`src/rtl/task_cmd_dispatcher.sv`:
```
// Queues upstream command words and issues them one at a time as single-cycle task starts
// into the clkA side of the clkA/clkB task-handshake crossing.
module task_cmd_dispatcher #(
   parameter int unsigned DATA_W  = 16,
   parameter int unsigned DEPTH   = 4,
   parameter int unsigned TIMEOUT = 1023
) (
   input  logic                     clkA,
   input  logic                     rst,
   input  logic                     cmd_valid,
   input  logic [DATA_W-1:0]        cmd_data,
   output logic                     cmd_ready,
   output logic                     task_start,
   input  logic                     task_busy,
   input  logic                     task_done,
   output logic [DATA_W-1:0]        task_data,
   output logic                     done_valid,
   output logic [DATA_W-1:0]        done_data,
   output logic                     timeout_err,
   output logic [$clog2(DEPTH):0]   fifo_count,
   output logic                     idle
);

   localparam int unsigned PtrW   = $clog2(DEPTH);
   localparam int unsigned CntW   = PtrW + 1;
   localparam int unsigned TimerW = (TIMEOUT == 0) ? 1 : $clog2(TIMEOUT + 1);
   localparam logic [TimerW-1:0] TimerLast = TimerW'(TIMEOUT - 1);

   typedef enum logic [1:0] {StIdle, StStart, StWait} state_t;

   state_t            state;
   logic [DATA_W-1:0] fifoMem [DEPTH];
   logic [PtrW-1:0]   wrPtr;
   logic [PtrW-1:0]   rdPtr;
   logic [TimerW-1:0] timer;
   logic              push;
   logic              pop;

   assign cmd_ready = (fifo_count < CntW'(DEPTH));
   assign push      = cmd_valid & cmd_ready;
   // The only pop point is the IDLE->START transition, gated by a quiet crossing.
   assign pop       = (state == StIdle) & (fifo_count != '0) & ~task_busy;
   assign idle      = (fifo_count == '0) & (state == StIdle) & ~task_busy;

   always_ff @(posedge clkA) begin
      if (push) begin
         fifoMem[wrPtr] <= cmd_data;
      end
   end

   always_ff @(posedge clkA or posedge rst) begin
      if (rst) begin
         wrPtr      <= '0;
         rdPtr      <= '0;
         fifo_count <= '0;
      end else begin
         if (push) begin
            wrPtr <= wrPtr + 1'b1;
         end
         if (pop) begin
            rdPtr <= rdPtr + 1'b1;
         end
         case ({push, pop})
            2'b10:   fifo_count <= fifo_count + 1'b1;
            2'b01:   fifo_count <= fifo_count - 1'b1;
            default: fifo_count <= fifo_count;
         endcase
      end
   end

   always_ff @(posedge clkA or posedge rst) begin
      if (rst) begin
         state       <= StIdle;
         task_start  <= 1'b0;
         task_data   <= '0;
         done_valid  <= 1'b0;
         done_data   <= '0;
         timeout_err <= 1'b0;
         timer       <= '0;
      end else begin
         task_start  <= 1'b0;
         done_valid  <= 1'b0;
         timeout_err <= 1'b0;
         case (state)
            StIdle: begin
               if (pop) begin
                  task_data  <= fifoMem[rdPtr];
                  task_start <= 1'b1;
                  state      <= StStart;
               end
            end
            StStart: begin
               timer <= '0;
               state <= StWait;
            end
            StWait: begin
               // Completion takes priority over a timeout landing in the same cycle.
               if (task_done) begin
                  done_valid <= 1'b1;
                  done_data  <= task_data;
                  state      <= StIdle;
               end else if ((TIMEOUT != 0) && (timer == TimerLast)) begin
                  timeout_err <= 1'b1;
                  state       <= StIdle;
               end else begin
                  timer <= timer + 1'b1;
               end
            end
            default: state <= StIdle;
         endcase
      end
   end

endmodule

```
`config.mk`:
```
export PLATFORM = asap7
export DESIGN_NAME = task_cmd_dispatcher
export DESIGN_NICKNAME = d
export VERILOG_FILES = /design/src/rtl/task_cmd_dispatcher.sv
export SDC_FILE = /design/constraint.sdc
export NUM_CORES = 1
export LEC_CHECK = 0
export BUFFER_PORTS_ARGS = -buffer_cell BUFx2_ASAP7_75t_R
export CAP_MARGIN = 20
export CORE_MARGIN = 2
export CORE_UTILIZATION = 45
export CORNER = BC
export CTS_CLUSTER_DIAMETER = 15
export DETAILED_ROUTE_END_ITERATION = 12
export PLACE_DENSITY = 0.65
export SLEW_MARGIN = 20
export SYNTH_ARGS = -nofsm -noshare
export SYNTH_HDL_FRONTEND = slang
export SYNTH_SLANG_ARGS = --single-unit
```
`constraint.sdc`:
```
# times in ps, capacitances in fF
create_clock -name clkA -period 190 [get_ports clkA]
set_input_delay 9.5 -clock clkA [delete_from_list [all_inputs] [get_ports clkA]]
set_output_delay 9.5 -clock clkA [all_outputs]
set_load 2 [all_outputs]
```
==> results.ini, run 1 <==
[clock_network]
cts-buffers-inserted = 17
clock_latency_ps = 62
htreeDepth = 4
clk_pin_slew_worst_setup_hold_paths_ps = 10
clock_sinks = 118
cts_buffer_depth = 2
tritoncts = built
clockRootBuffer = BUFx4

[die]
core_region_area_um2 = 169
dieWidth_um = 17.2
floorplan.die.height_um = 17.2
floorplan.die_area_um2 = 294
ioPinCount = 61
initial_utilization = 0.460
std_cell_rows = 48

[logic_synthesis]
synthesized_area_um2 = 77.8
synth.distinct_cells = 30
synthesis_warnings = 1
synth_area_per_cell_um2 = 0.139
synth_seq_cells = 118
synth_sequential_area_ratio = 0.503
postSynthCellCount = 559

[critical_path]
cp-startpoint = state[0]
cp_slowest_cell = DFFASRHQNx1
crit_type = reg2out
worst-path-buf-inv = 1
crit_arrival_ps = 188
crit_path_max_cell_delay_ps = 50
r2r_setup_slack_ps = 7
startpoint_type = flip-flop
ff_to_ff_end = fifoMem[2][1]
critical_path.cell_chain = NAND2x1 > NOR2x1 > AND2x2 > AND3x1 > BUFx3
required_worst_endpoint_ps = 181
crit_fanout = 4
worst-path-stages = 5
crit_path_end_kind = primary output
regToRegStartpoint = fifo_count[2]
critical_path.top_delay_family = simple AND/OR/NAND/NOR gates
r2r_cells = 7
cp-endpoint = idle

[timing]
rsz0062_at_grt = true
max_slew_margin = 0.725
fmax_mhz = 5070
finalHoldViolCount = 0
timing.final.setup_violations = 1
clock-skew-final_ps = 3.92
worst_hold_slack_ps = 2.66
finalCriticalPeriod_ps = 197
fin_ws_ps = -7.35
worstMarginPinSlew_ps = 87.9
timing.final.max_slew_violations = 0
min_period_over_period = 1.04

[layout]
num-fill-cells = 931
layout.cells.non_filler = 869
stdcell_area_um2 = 97.8
register_area_um2 = 39.1
synthToLayoutAreaGrowth_pct = 25.6
antennaDiodeCount = 0
multi_input_area_um2 = 31.9
drive_above_1_share = 0.415
nNetsFinal = 782

[grt]
grt_overflow = 0
groute.usage.overall = 0.0611
grt_pass1_vias = 4927
largest_net_degree_at_the_start_of_global_routing = 45
global_route_wire_length_before_repair_mm = 2.38

[routing]
post_drt_via_cell_ratio = 6.08
antenna_violating_nets_post_route = 0
wire_length_per_cell_um = 1.64
remaining_drc_errors = 0
routed_wl_mm = 1.43
first_pass_iters = 3
drt_iter0_markers = 103
routed-via-count = 5287

[placed_design]
dp_slack_ps = 12.8
dp_cells = 753
gp_congestion = 0.546
io_buffers = 60
post-dp-hpwl_um = 990
placement.cell_area_um2 = 86.2

[pwr]
leakagePower_nw = 55.9
total_power_w = 0.00497
peakVddDrop_mv = 10.3
p_per_area_mw_per_mm2 = 50800

[run_status]
failing_checks = setup timing
outcome = finished, violations left

[hold_path]
holdCritPathClass = in2reg

[run]
timing.max_cap.violations = 0

==> synth_stat cells <==
cell          n  area (um^2)
AND4x1        2        0.204
BUFx6f        3        0.437
AND2x4        1        0.146
OAI22x1       1        0.146
AND3x1        6        0.525
INVx5         1        0.102
XNOR2x1       1        0.175
AO21x1       34         2.97
TIEHIx1       1       0.0437
OR4x1         6        0.612
XOR2x2        7         1.12
AO22x1        1        0.131
NAND2x2       1        0.146
INVx1        82         3.59
NAND2x1      83         7.26
OR3x1        23         2.01
BUFx2        21         1.53
XNOR2x2       5        0.802
OA21x2       68         6.94
OA211x2      33         3.85
BUFx3         7        0.612
AND2x2       10        0.875
NOR2x1       33         2.89
OAI21x1       2        0.233
OR2x2         1       0.0875
BUFx12f       2        0.525
OR5x1         5        0.583
DFFHQNx1     64         18.7
NOR3x1        1        0.160
DFFASRHQNx1  54         20.5
==> report_power, final <==
group          switching [W]  internal, W  total [W]
Clock               0.000391     0.000721    0.00111
Combinational       0.000883      0.00109    0.00197
Sequential          0.000282      0.00160    0.00188
==> through the flow <==
| stage | TNS, ps | util |
|---|---|---|
| after floorplan | 0 | - |
| after global placement | 0 | 0.509 |
| after detailed placement | 0 | 0.509 |
| after CTS | -9.05 | 0.577 |
| after global routing | -16.1 | 0.577 |
| final | -7.35 | 0.577 |
==> tightest hold or removal path, cell delays in order <==
cell,delay (ps)
BUFx2,10
BUFx2,12
BUFx2,12
BUFx2,15
AO21x1,16
==> how the worst min path moves through the flow <==
stage / from / end / slack (ps) / depth (start not counted)
after floorplan: cmd_data[5] / fifoMem[0][5] / 13 / 1
after global placement: cmd_data[8] / fifoMem[1][8] / 28 / 2
after detailed placement: cmd_data[8] / fifoMem[1][8] / 28 / 2
after CTS: cmd_data[14] / fifoMem[1][14] / 0.3 / 5
after global routing: cmd_data[6] / fifoMem[0][6] / 0.6 / 5
final: cmd_data[6] / fifoMem[0][6] / 3 / 5
==> cell families after synthesis <==
family | share of synthesized area
and+or+nand+nor | 0.199
other | 0.000562
AOI/OAI and AO/OA | 0.183
xor gates and xnor gates | 0.0270
DFF | 0.503
buffers and inverters | 0.0873
==> cells in the final DEF (no fill, tap or decap), drive strengths merged <==
cell type / count
AND3: 6
OAI22: 1
OAI21: 2
NOR2: 33
OR5: 5
AND2: 11
AO22: 1
OR2: 1
BUF: 189
INV: 88
OR4: 6
XOR2: 7
NAND2: 84
DFFHQN: 64
DFFASRHQN: 54
OA21: 68
OR3: 23
NOR3: 1
AO21: 34
XNOR2: 6
TIEHI: 54
AND4: 2
OA211: 33
==> registers in the layout (all words and copies together), names as in the netlist <==
signal	flops
fifoMem	64
done_data	16
task_data	16
timer	10
fifo_count	3
rdPtr	2
state	2
wrPtr	2
done_valid	1
task_start	1
timeout_err	1
==> per-layer routing <==
| layer | wire (um) | GRT usage | part of all wire |
|---|---|---|---|
| M3 | 657 | 0.113 | 0.46 |
| M7 | 0 | 0 | 0 |
| M2 | 617 | 0.146 | 0.43 |
| M6 | 0 | 0 | 0 |
| M4 | 114 | 0.0226 | 0.080 |
| M5 | 39 | 0.0175 | 0.027 |
==> final cells by class <==
class                           count  area share
Tap cell                           96      0.0286
Inverter                           83      0.0377
Sequential cell                   118       0.400
Clock inverter                      5     0.00403
Timing Repair Buffer              163       0.129
Tie cell                           54      0.0242
Multi-Input combinational cell    324       0.326
Clock buffer                       26      0.0504
==> repair_timing <==
action	4_1_cts	5_1_grt
hold endpoints to repair	108	0
pin swaps	4	0
hold buffers	84	0
endpoints found under the setup margin	1	1
setup buffers	1	0
resized for setup	1	0
(Power assumes the default switching activity.)
==> inputs of run 2 (changes only) <==
Settings changed: CORE_ASPECT_RATIO set to 1.4.
==> run 2 against run 1 <==
Effect of this change: the run ends with hold timing, setup timing unresolved; global-route usage down 0.22 points; non-clock buffer count down 5; clock skew rose by 2.1 ps; critical path type is now reg2reg; critical endpoint is now task_data[15]; largest cell class unchanged; largest power group unchanged.
==> results.ini, run 2 (synthesized netlist as in run 1, its figures left out) <==
[critical_path]
crit_type = reg2reg
regToRegStartpoint = rdPtr[1]
crit_fanout = 65
r2r_setup_slack_ps = -7
crit_arrival_ps = 242
crit_path_end_kind = flip-flop
r2r_cells = 5
cp-endpoint = task_data[15]
startpoint_type = flip-flop
ff_to_ff_end = task_data[15]
cp-startpoint = rdPtr[1]
required_worst_endpoint_ps = 235

[routing]
drt_iter0_markers = 108
antenna_violating_nets_post_route = 0
wirelength_m2_um = 576
first_pass_iters = 3
routed-via-count = 5249
post_drt_via_cell_ratio = 5.94
remaining_drc_errors = 0
routed_wl_mm = 1.41
dr_wl_m3_um = 716
wire_length_per_cell_um = 1.60
top_layer_used = M5
wl_m4_um = 75

[layout]
synthToLayoutAreaGrowth_pct = 26.9
largest_registers = fifoMem: 64 flops, done_data: 16 flops, task_data: 16 flops
layout.cells.most_common = BUFx2
drive_above_1_share = 0.414
largest_register_ffs = 64
layout_common_cells = BUFx2, INVx1, NAND2x1, OA21x2, DFFHQNx1
register_name_with_the_most_flops = fifoMem
antennaDiodeCount = 0
nNetsFinal = 777
layout.cells.non_filler = 883
stdcell_area_um2 = 98.8

[pwr]
p_per_area_mw_per_mm2 = 51500
power.clock.fraction = 0.237
leakagePower_nw = 56.7
p_seq_frac = 0.371
power_switching_w = 0.00155
total_power_w = 0.00509
internal_power_w = 0.00354
pwr-share-comb = 0.392
peakVddDrop_mv = 22.4
power_switching_share = 0.305

[timing]
fmax_mhz = 5070
finalCriticalPeriod_ps = 197
finalHoldViolCount = 4
fin_ws_ps = -7.41
worstMarginPinSlew_ps = 166
timing.final.setup_violations = 6
timing.final.max_slew_violations = 0
rsz0062_at_grt = true
worst_hold_slack_ps = -2.98
clock-skew-final_ps = 5.99
min_period_over_period = 1.04
max_slew_margin = 0.481

[clock_network]
tritoncts = built
clockRootBuffer = BUFx4
clock_sinks = 118
clk_pin_slew_worst_setup_hold_paths_ps = 10
cts-buffers-inserted = 17
cts_buffer_depth = 2
htreeDepth = 4
clock_latency_ps = 63

[die]
dieWidth_um = 15.1
initial_utilization = 0.459
ioPinCount = 61
floorplan.die_area_um2 = 296
std_cell_rows = 57
floorplan.die.height_um = 19.6
core_region_area_um2 = 170

[grt]
largest_net_degree_at_the_start_of_global_routing = 66
grt_overflow = 0
groute.usage.overall = 0.0590
global_route_wire_length_before_repair_mm = 2.31
grt_pass1_vias = 4820

[run]
timing.max_cap.violations = 0

[hold_path]
holdCritPathClass = in2async

[placed_design]
placement.cell_area_um2 = 86.8
gp_congestion = 0.566
post-dp-hpwl_um = 963
dp_cells = 768
io_buffers = 60
dp_slack_ps = 16.6

[run_status]
outcome = finished, violations left
failing_checks = hold timing, setup timing

[run 2: cell count changes in the layout (fill, tap and decap cells not counted), sizes merged]
| cell | delta |
|---|---|
| INV | -1 |
| BUF | -3 |
[run 2: through the flow]
stage | util | TNS [ps] | hold slack (ps)
2_1_floorplan | - | 0 | 13.1
5_1_grt | 0.583 | -6.92 | 0.0552
4_1_cts | 0.578 | -1.40 | 0.244
3_3_place_gp | 0.512 | 0 | 28.9
6_report | 0.583 | -35.4 | -2.98
3_5_place_dp | 0.512 | 0 | 29.2
[run 2: timing repair]
action,in CTS,in global routing
gates resized for setup,1,1
endpoints found under the setup margin,1,4
hold buffers,70,9
setup buffers,3,1
hold endpoints to repair,133,18
pin swaps,3,2
[run 2: final cells by class]
cell class | instances | area (um^2)
Inverter | 83 | 3.69
Timing Repair Buffer | 158 | 12.5
Sequential cell | 118 | 39.1
Fill cell | 917 | 70.8
Tap cell | 114 | 3.32
Clock inverter | 4 | 0.292
Clock buffer | 28 | 5.53
Tie cell | 54 | 2.36
Multi-Input combinational cell | 324 | 31.9
[run 2: metal layers]
metal | vias up | track usage
M7 | - | 0
M6 | 0 | 0
M5 | 0 | 0.0200
M4 | 51 | 0.0180
M3 | 205 | 0.120
M2 | 2849 | 0.130
M1 | 2144 | -
[run 2: worst min-delay path by stage]
stage | slack (ps) | from | cells past startpoint | to
floorplan | 13 | cmd_data[5] | 1 | fifoMem[0][5]
detailed placement | 29 | cmd_data[8] | 2 | fifoMem[1][8]
finish | -3 | rst | 5 | done_data[0]
CTS | 0.2 | cmd_data[9] | 5 | fifoMem[0][9]
global route | 0.06 | cmd_data[13] | 5 | fifoMem[1][13]
global placement | 29 | cmd_data[11] | 2 | fifoMem[1][11]
[run 2: worst max-delay path, cell delays in order (launching register included)]
cell         delay [ps]
DFFASRHQNx1          47
BUFx24               26
NAND2x1              24
OA211x2              22
OR3x1                13
OA21x2               16
[run 2: power groups by stage]
stage	Clock (W)	Combinational, W	Sequential [W]
global route	0.00125	0.00209	0.00191
global placement	0	0.00187	0.00191
CTS	0.00122	0.00199	0.00189
detailed placement	0	0.00188	0.00191
floorplan	0	0.00160	0.00190
finish	0.00121	0.00200	0.00189
==> inputs of run 3 (changes only) <==
Settings changed: CORE_UTILIZATION 45 to 40, PLACE_DENSITY 0.65 to not set.
==> run 3 against run 2 <==
Effect of this change: hold slack gained 5.6 ps; first-iteration DRC count shrank 12%; the flow now finishes without violations; via count shrank 0.53%; critical endpoint is now idle; global-route usage shrank 0.29 points; non-clock buffer count grew 3; setup slack gained 8.8 ps; critical path depth is the same; highest routed layer unchanged; clock skew shrank 2.7 ps; clock-buffer cell count shrank 3; sequential share of layout area grew 0.37 points; largest cell class unchanged; combinational power is essentially flat.
==> results.ini, run 3 (synthesized netlist as in run 1, its figures left out) <==
[routing]
remaining_drc_errors = 0
antenna_violating_nets_post_route = 0
wire_length_per_cell_um = 1.61
routed-via-count = 5221
routed_wl_mm = 1.43
first_pass_iters = 3
drt_iter0_markers = 95
post_drt_via_cell_ratio = 5.87

[layout]
largest_register_ffs = 64
largest_registers = fifoMem: 64 flops, done_data: 16 flops, task_data: 16 flops
num-fill-cells = 1021
antennaDiodeCount = 0
post-route-util = 0.516
drive_above_1_share = 0.411
layout.cells.most_common = BUFx2
nNetsFinal = 780
layout_common_cells = BUFx2, INVx1, NAND2x1, OA21x2, DFFHQNx1
register_name_with_the_most_flops = fifoMem
synthToLayoutAreaGrowth_pct = 25.7

[grt]
grt_overflow = 0
global_route_wire_length_before_repair_mm = 2.35
groute.usage.overall = 0.0561
grt_pass1_vias = 4913
largest_net_degree_at_the_start_of_global_routing = 41

[timing]
min_period_over_period = 0.993
worstMarginPinSlew_ps = 86.3
timing.final.setup_violations = 0
setup-tns-final_ps = 0
max_slew_margin = 0.730
clock-skew-final_ps = 3.32
rsz0062_at_grt = true
fmax_mhz = 5300
finalCriticalPeriod_ps = 189
timing.final.max_slew_violations = 0
finalHoldViolCount = 0

[critical_path]
crit_path_max_cell_delay_ps = 44
ff_to_ff_end = task_data[12]
cp-startpoint = state[1]
crit_type = reg2out
r2r_cells = 5
crit_path_end_kind = primary output
regToRegStartpoint = fifo_count[2]
critical_path.cell_chain = NAND2x1 > NOR2x1 > AND2x2 > AND3x1 > BUFx3
worst-path-buf-inv = 1
crit_fanout = 3
worst-path-stages = 5
crit_arrival_ps = 179
startpoint_type = flip-flop
cp-endpoint = idle
critical_path.top_delay_family = simple AND/OR/NAND/NOR gates
cp_slowest_cell = DFFASRHQNx1
r2r_setup_slack_ps = 4
required_worst_endpoint_ps = 181

[clock_network]
clock_latency_ps = 60
cts_buffer_depth = 2
htreeDepth = 4
cts-buffers-inserted = 17
clk_pin_slew_worst_setup_hold_paths_ps = 10
clock_sinks = 118
clockRootBuffer = BUFx4
tritoncts = built

[run]
timing.max_cap.violations = 0

[pwr]
p_per_area_mw_per_mm2 = 49600
peakVddDrop_mv = 10.7
leakagePower_nw = 55.9

[placed_design]
io_buffers = 60
post-dp-hpwl_mm = 1.04
gp_congestion = 0.549

[run_status]
outcome = completed

[die]
initial_utilization = 0.410
std_cell_rows = 60
core_region_area_um2 = 190
floorplan.die.height_um = 20.5
floorplan.die_area_um2 = 324
dieWidth_um = 15.8
ioPinCount = 61

[hold_path]
holdCritPathClass = in2reg

run 3: worst min path at each step:
stage | end | from | slack, ps | depth (start not counted)
floorplan | fifoMem[0][5] | cmd_data[5] | 13 | 1
global placement | fifoMem[0][4] | cmd_data[4] | 29 | 2
detailed placement | fifoMem[1][8] | cmd_data[8] | 29 | 2
CTS | fifoMem[1][5] | cmd_data[5] | 0.3 | 5
global route | fifoMem[1][10] | cmd_data[10] | 0.1 | 5
finish | fifoMem[0][6] | cmd_data[6] | 3 | 5
run 3: per-stage QoR:
stage	hold WS [ps]	std cells	cell area, um^2	worst slack [ps]	total power [W]
global route	0.127	889	97.9	-8.82	0.00503
floorplan	13.1	612	80.2	5.92	0.00350
global placement	29.1	783	87.6	14.7	0.00378
CTS	0.313	887	97.7	-3.40	0.00488
finish	2.60	889	97.9	1.42	0.00485
detailed placement	29.2	783	87.6	10.5	0.00379
run 3: cell type report:
cell class / count / area (um^2) / share of cell area
flip-flops and latches: 118 / 39.1 / 0.400
inverters: 83 / 3.69 / 0.0377
clock inverters: 4 / 0.262 / 0.00268
well taps: 120 / 3.50 / 0.0358
multi-input cells: 324 / 31.9 / 0.326
clock buffers: 25 / 4.37 / 0.0447
repair buffers: 161 / 12.7 / 0.129
tie cells: 54 / 2.36 / 0.0241
run 3: timing repair:
item / CTS / global route
setup buffers: 2 / 1
pin swaps: 3 / 2
endpoints found under the hold margin: 96 / 1
hold buffers: 73 / 1
gates resized for setup: 1 / 0
setup endpoints to repair: 1 / 1
run 3: layer usage:
| metal | global-route usage | routed length [um] | vias to the layer above |
|---|---|---|---|
| M1 | - | - | 2148 |
| M2 | 0.118 | 570 | 2835 |
| M3 | 0.118 | 729 | 187 |
| M4 | 0.0165 | 77 | 51 |
| M5 | 0.0196 | 55 | 0 |
| M6 | 0 | 0 | 0 |
| M7 | 0 | 0 | - |
run 3: power by group:
part | switching, W | internal (W) | leakage [nW]
Combinational | 0.000875 | 0.00110 | 36.3
Sequential | 0.000284 | 0.00160 | 15.4
Clock | 0.000367 | 0.000622 | 4.16
Total | 0.00153 | 0.00333 | 55.9
run 3: worst min-delay path, cell delays in order:
cell    delay [ps]
BUFx2           10
BUFx2           12
BUFx2           12
BUFx2           14
AO21x1          15
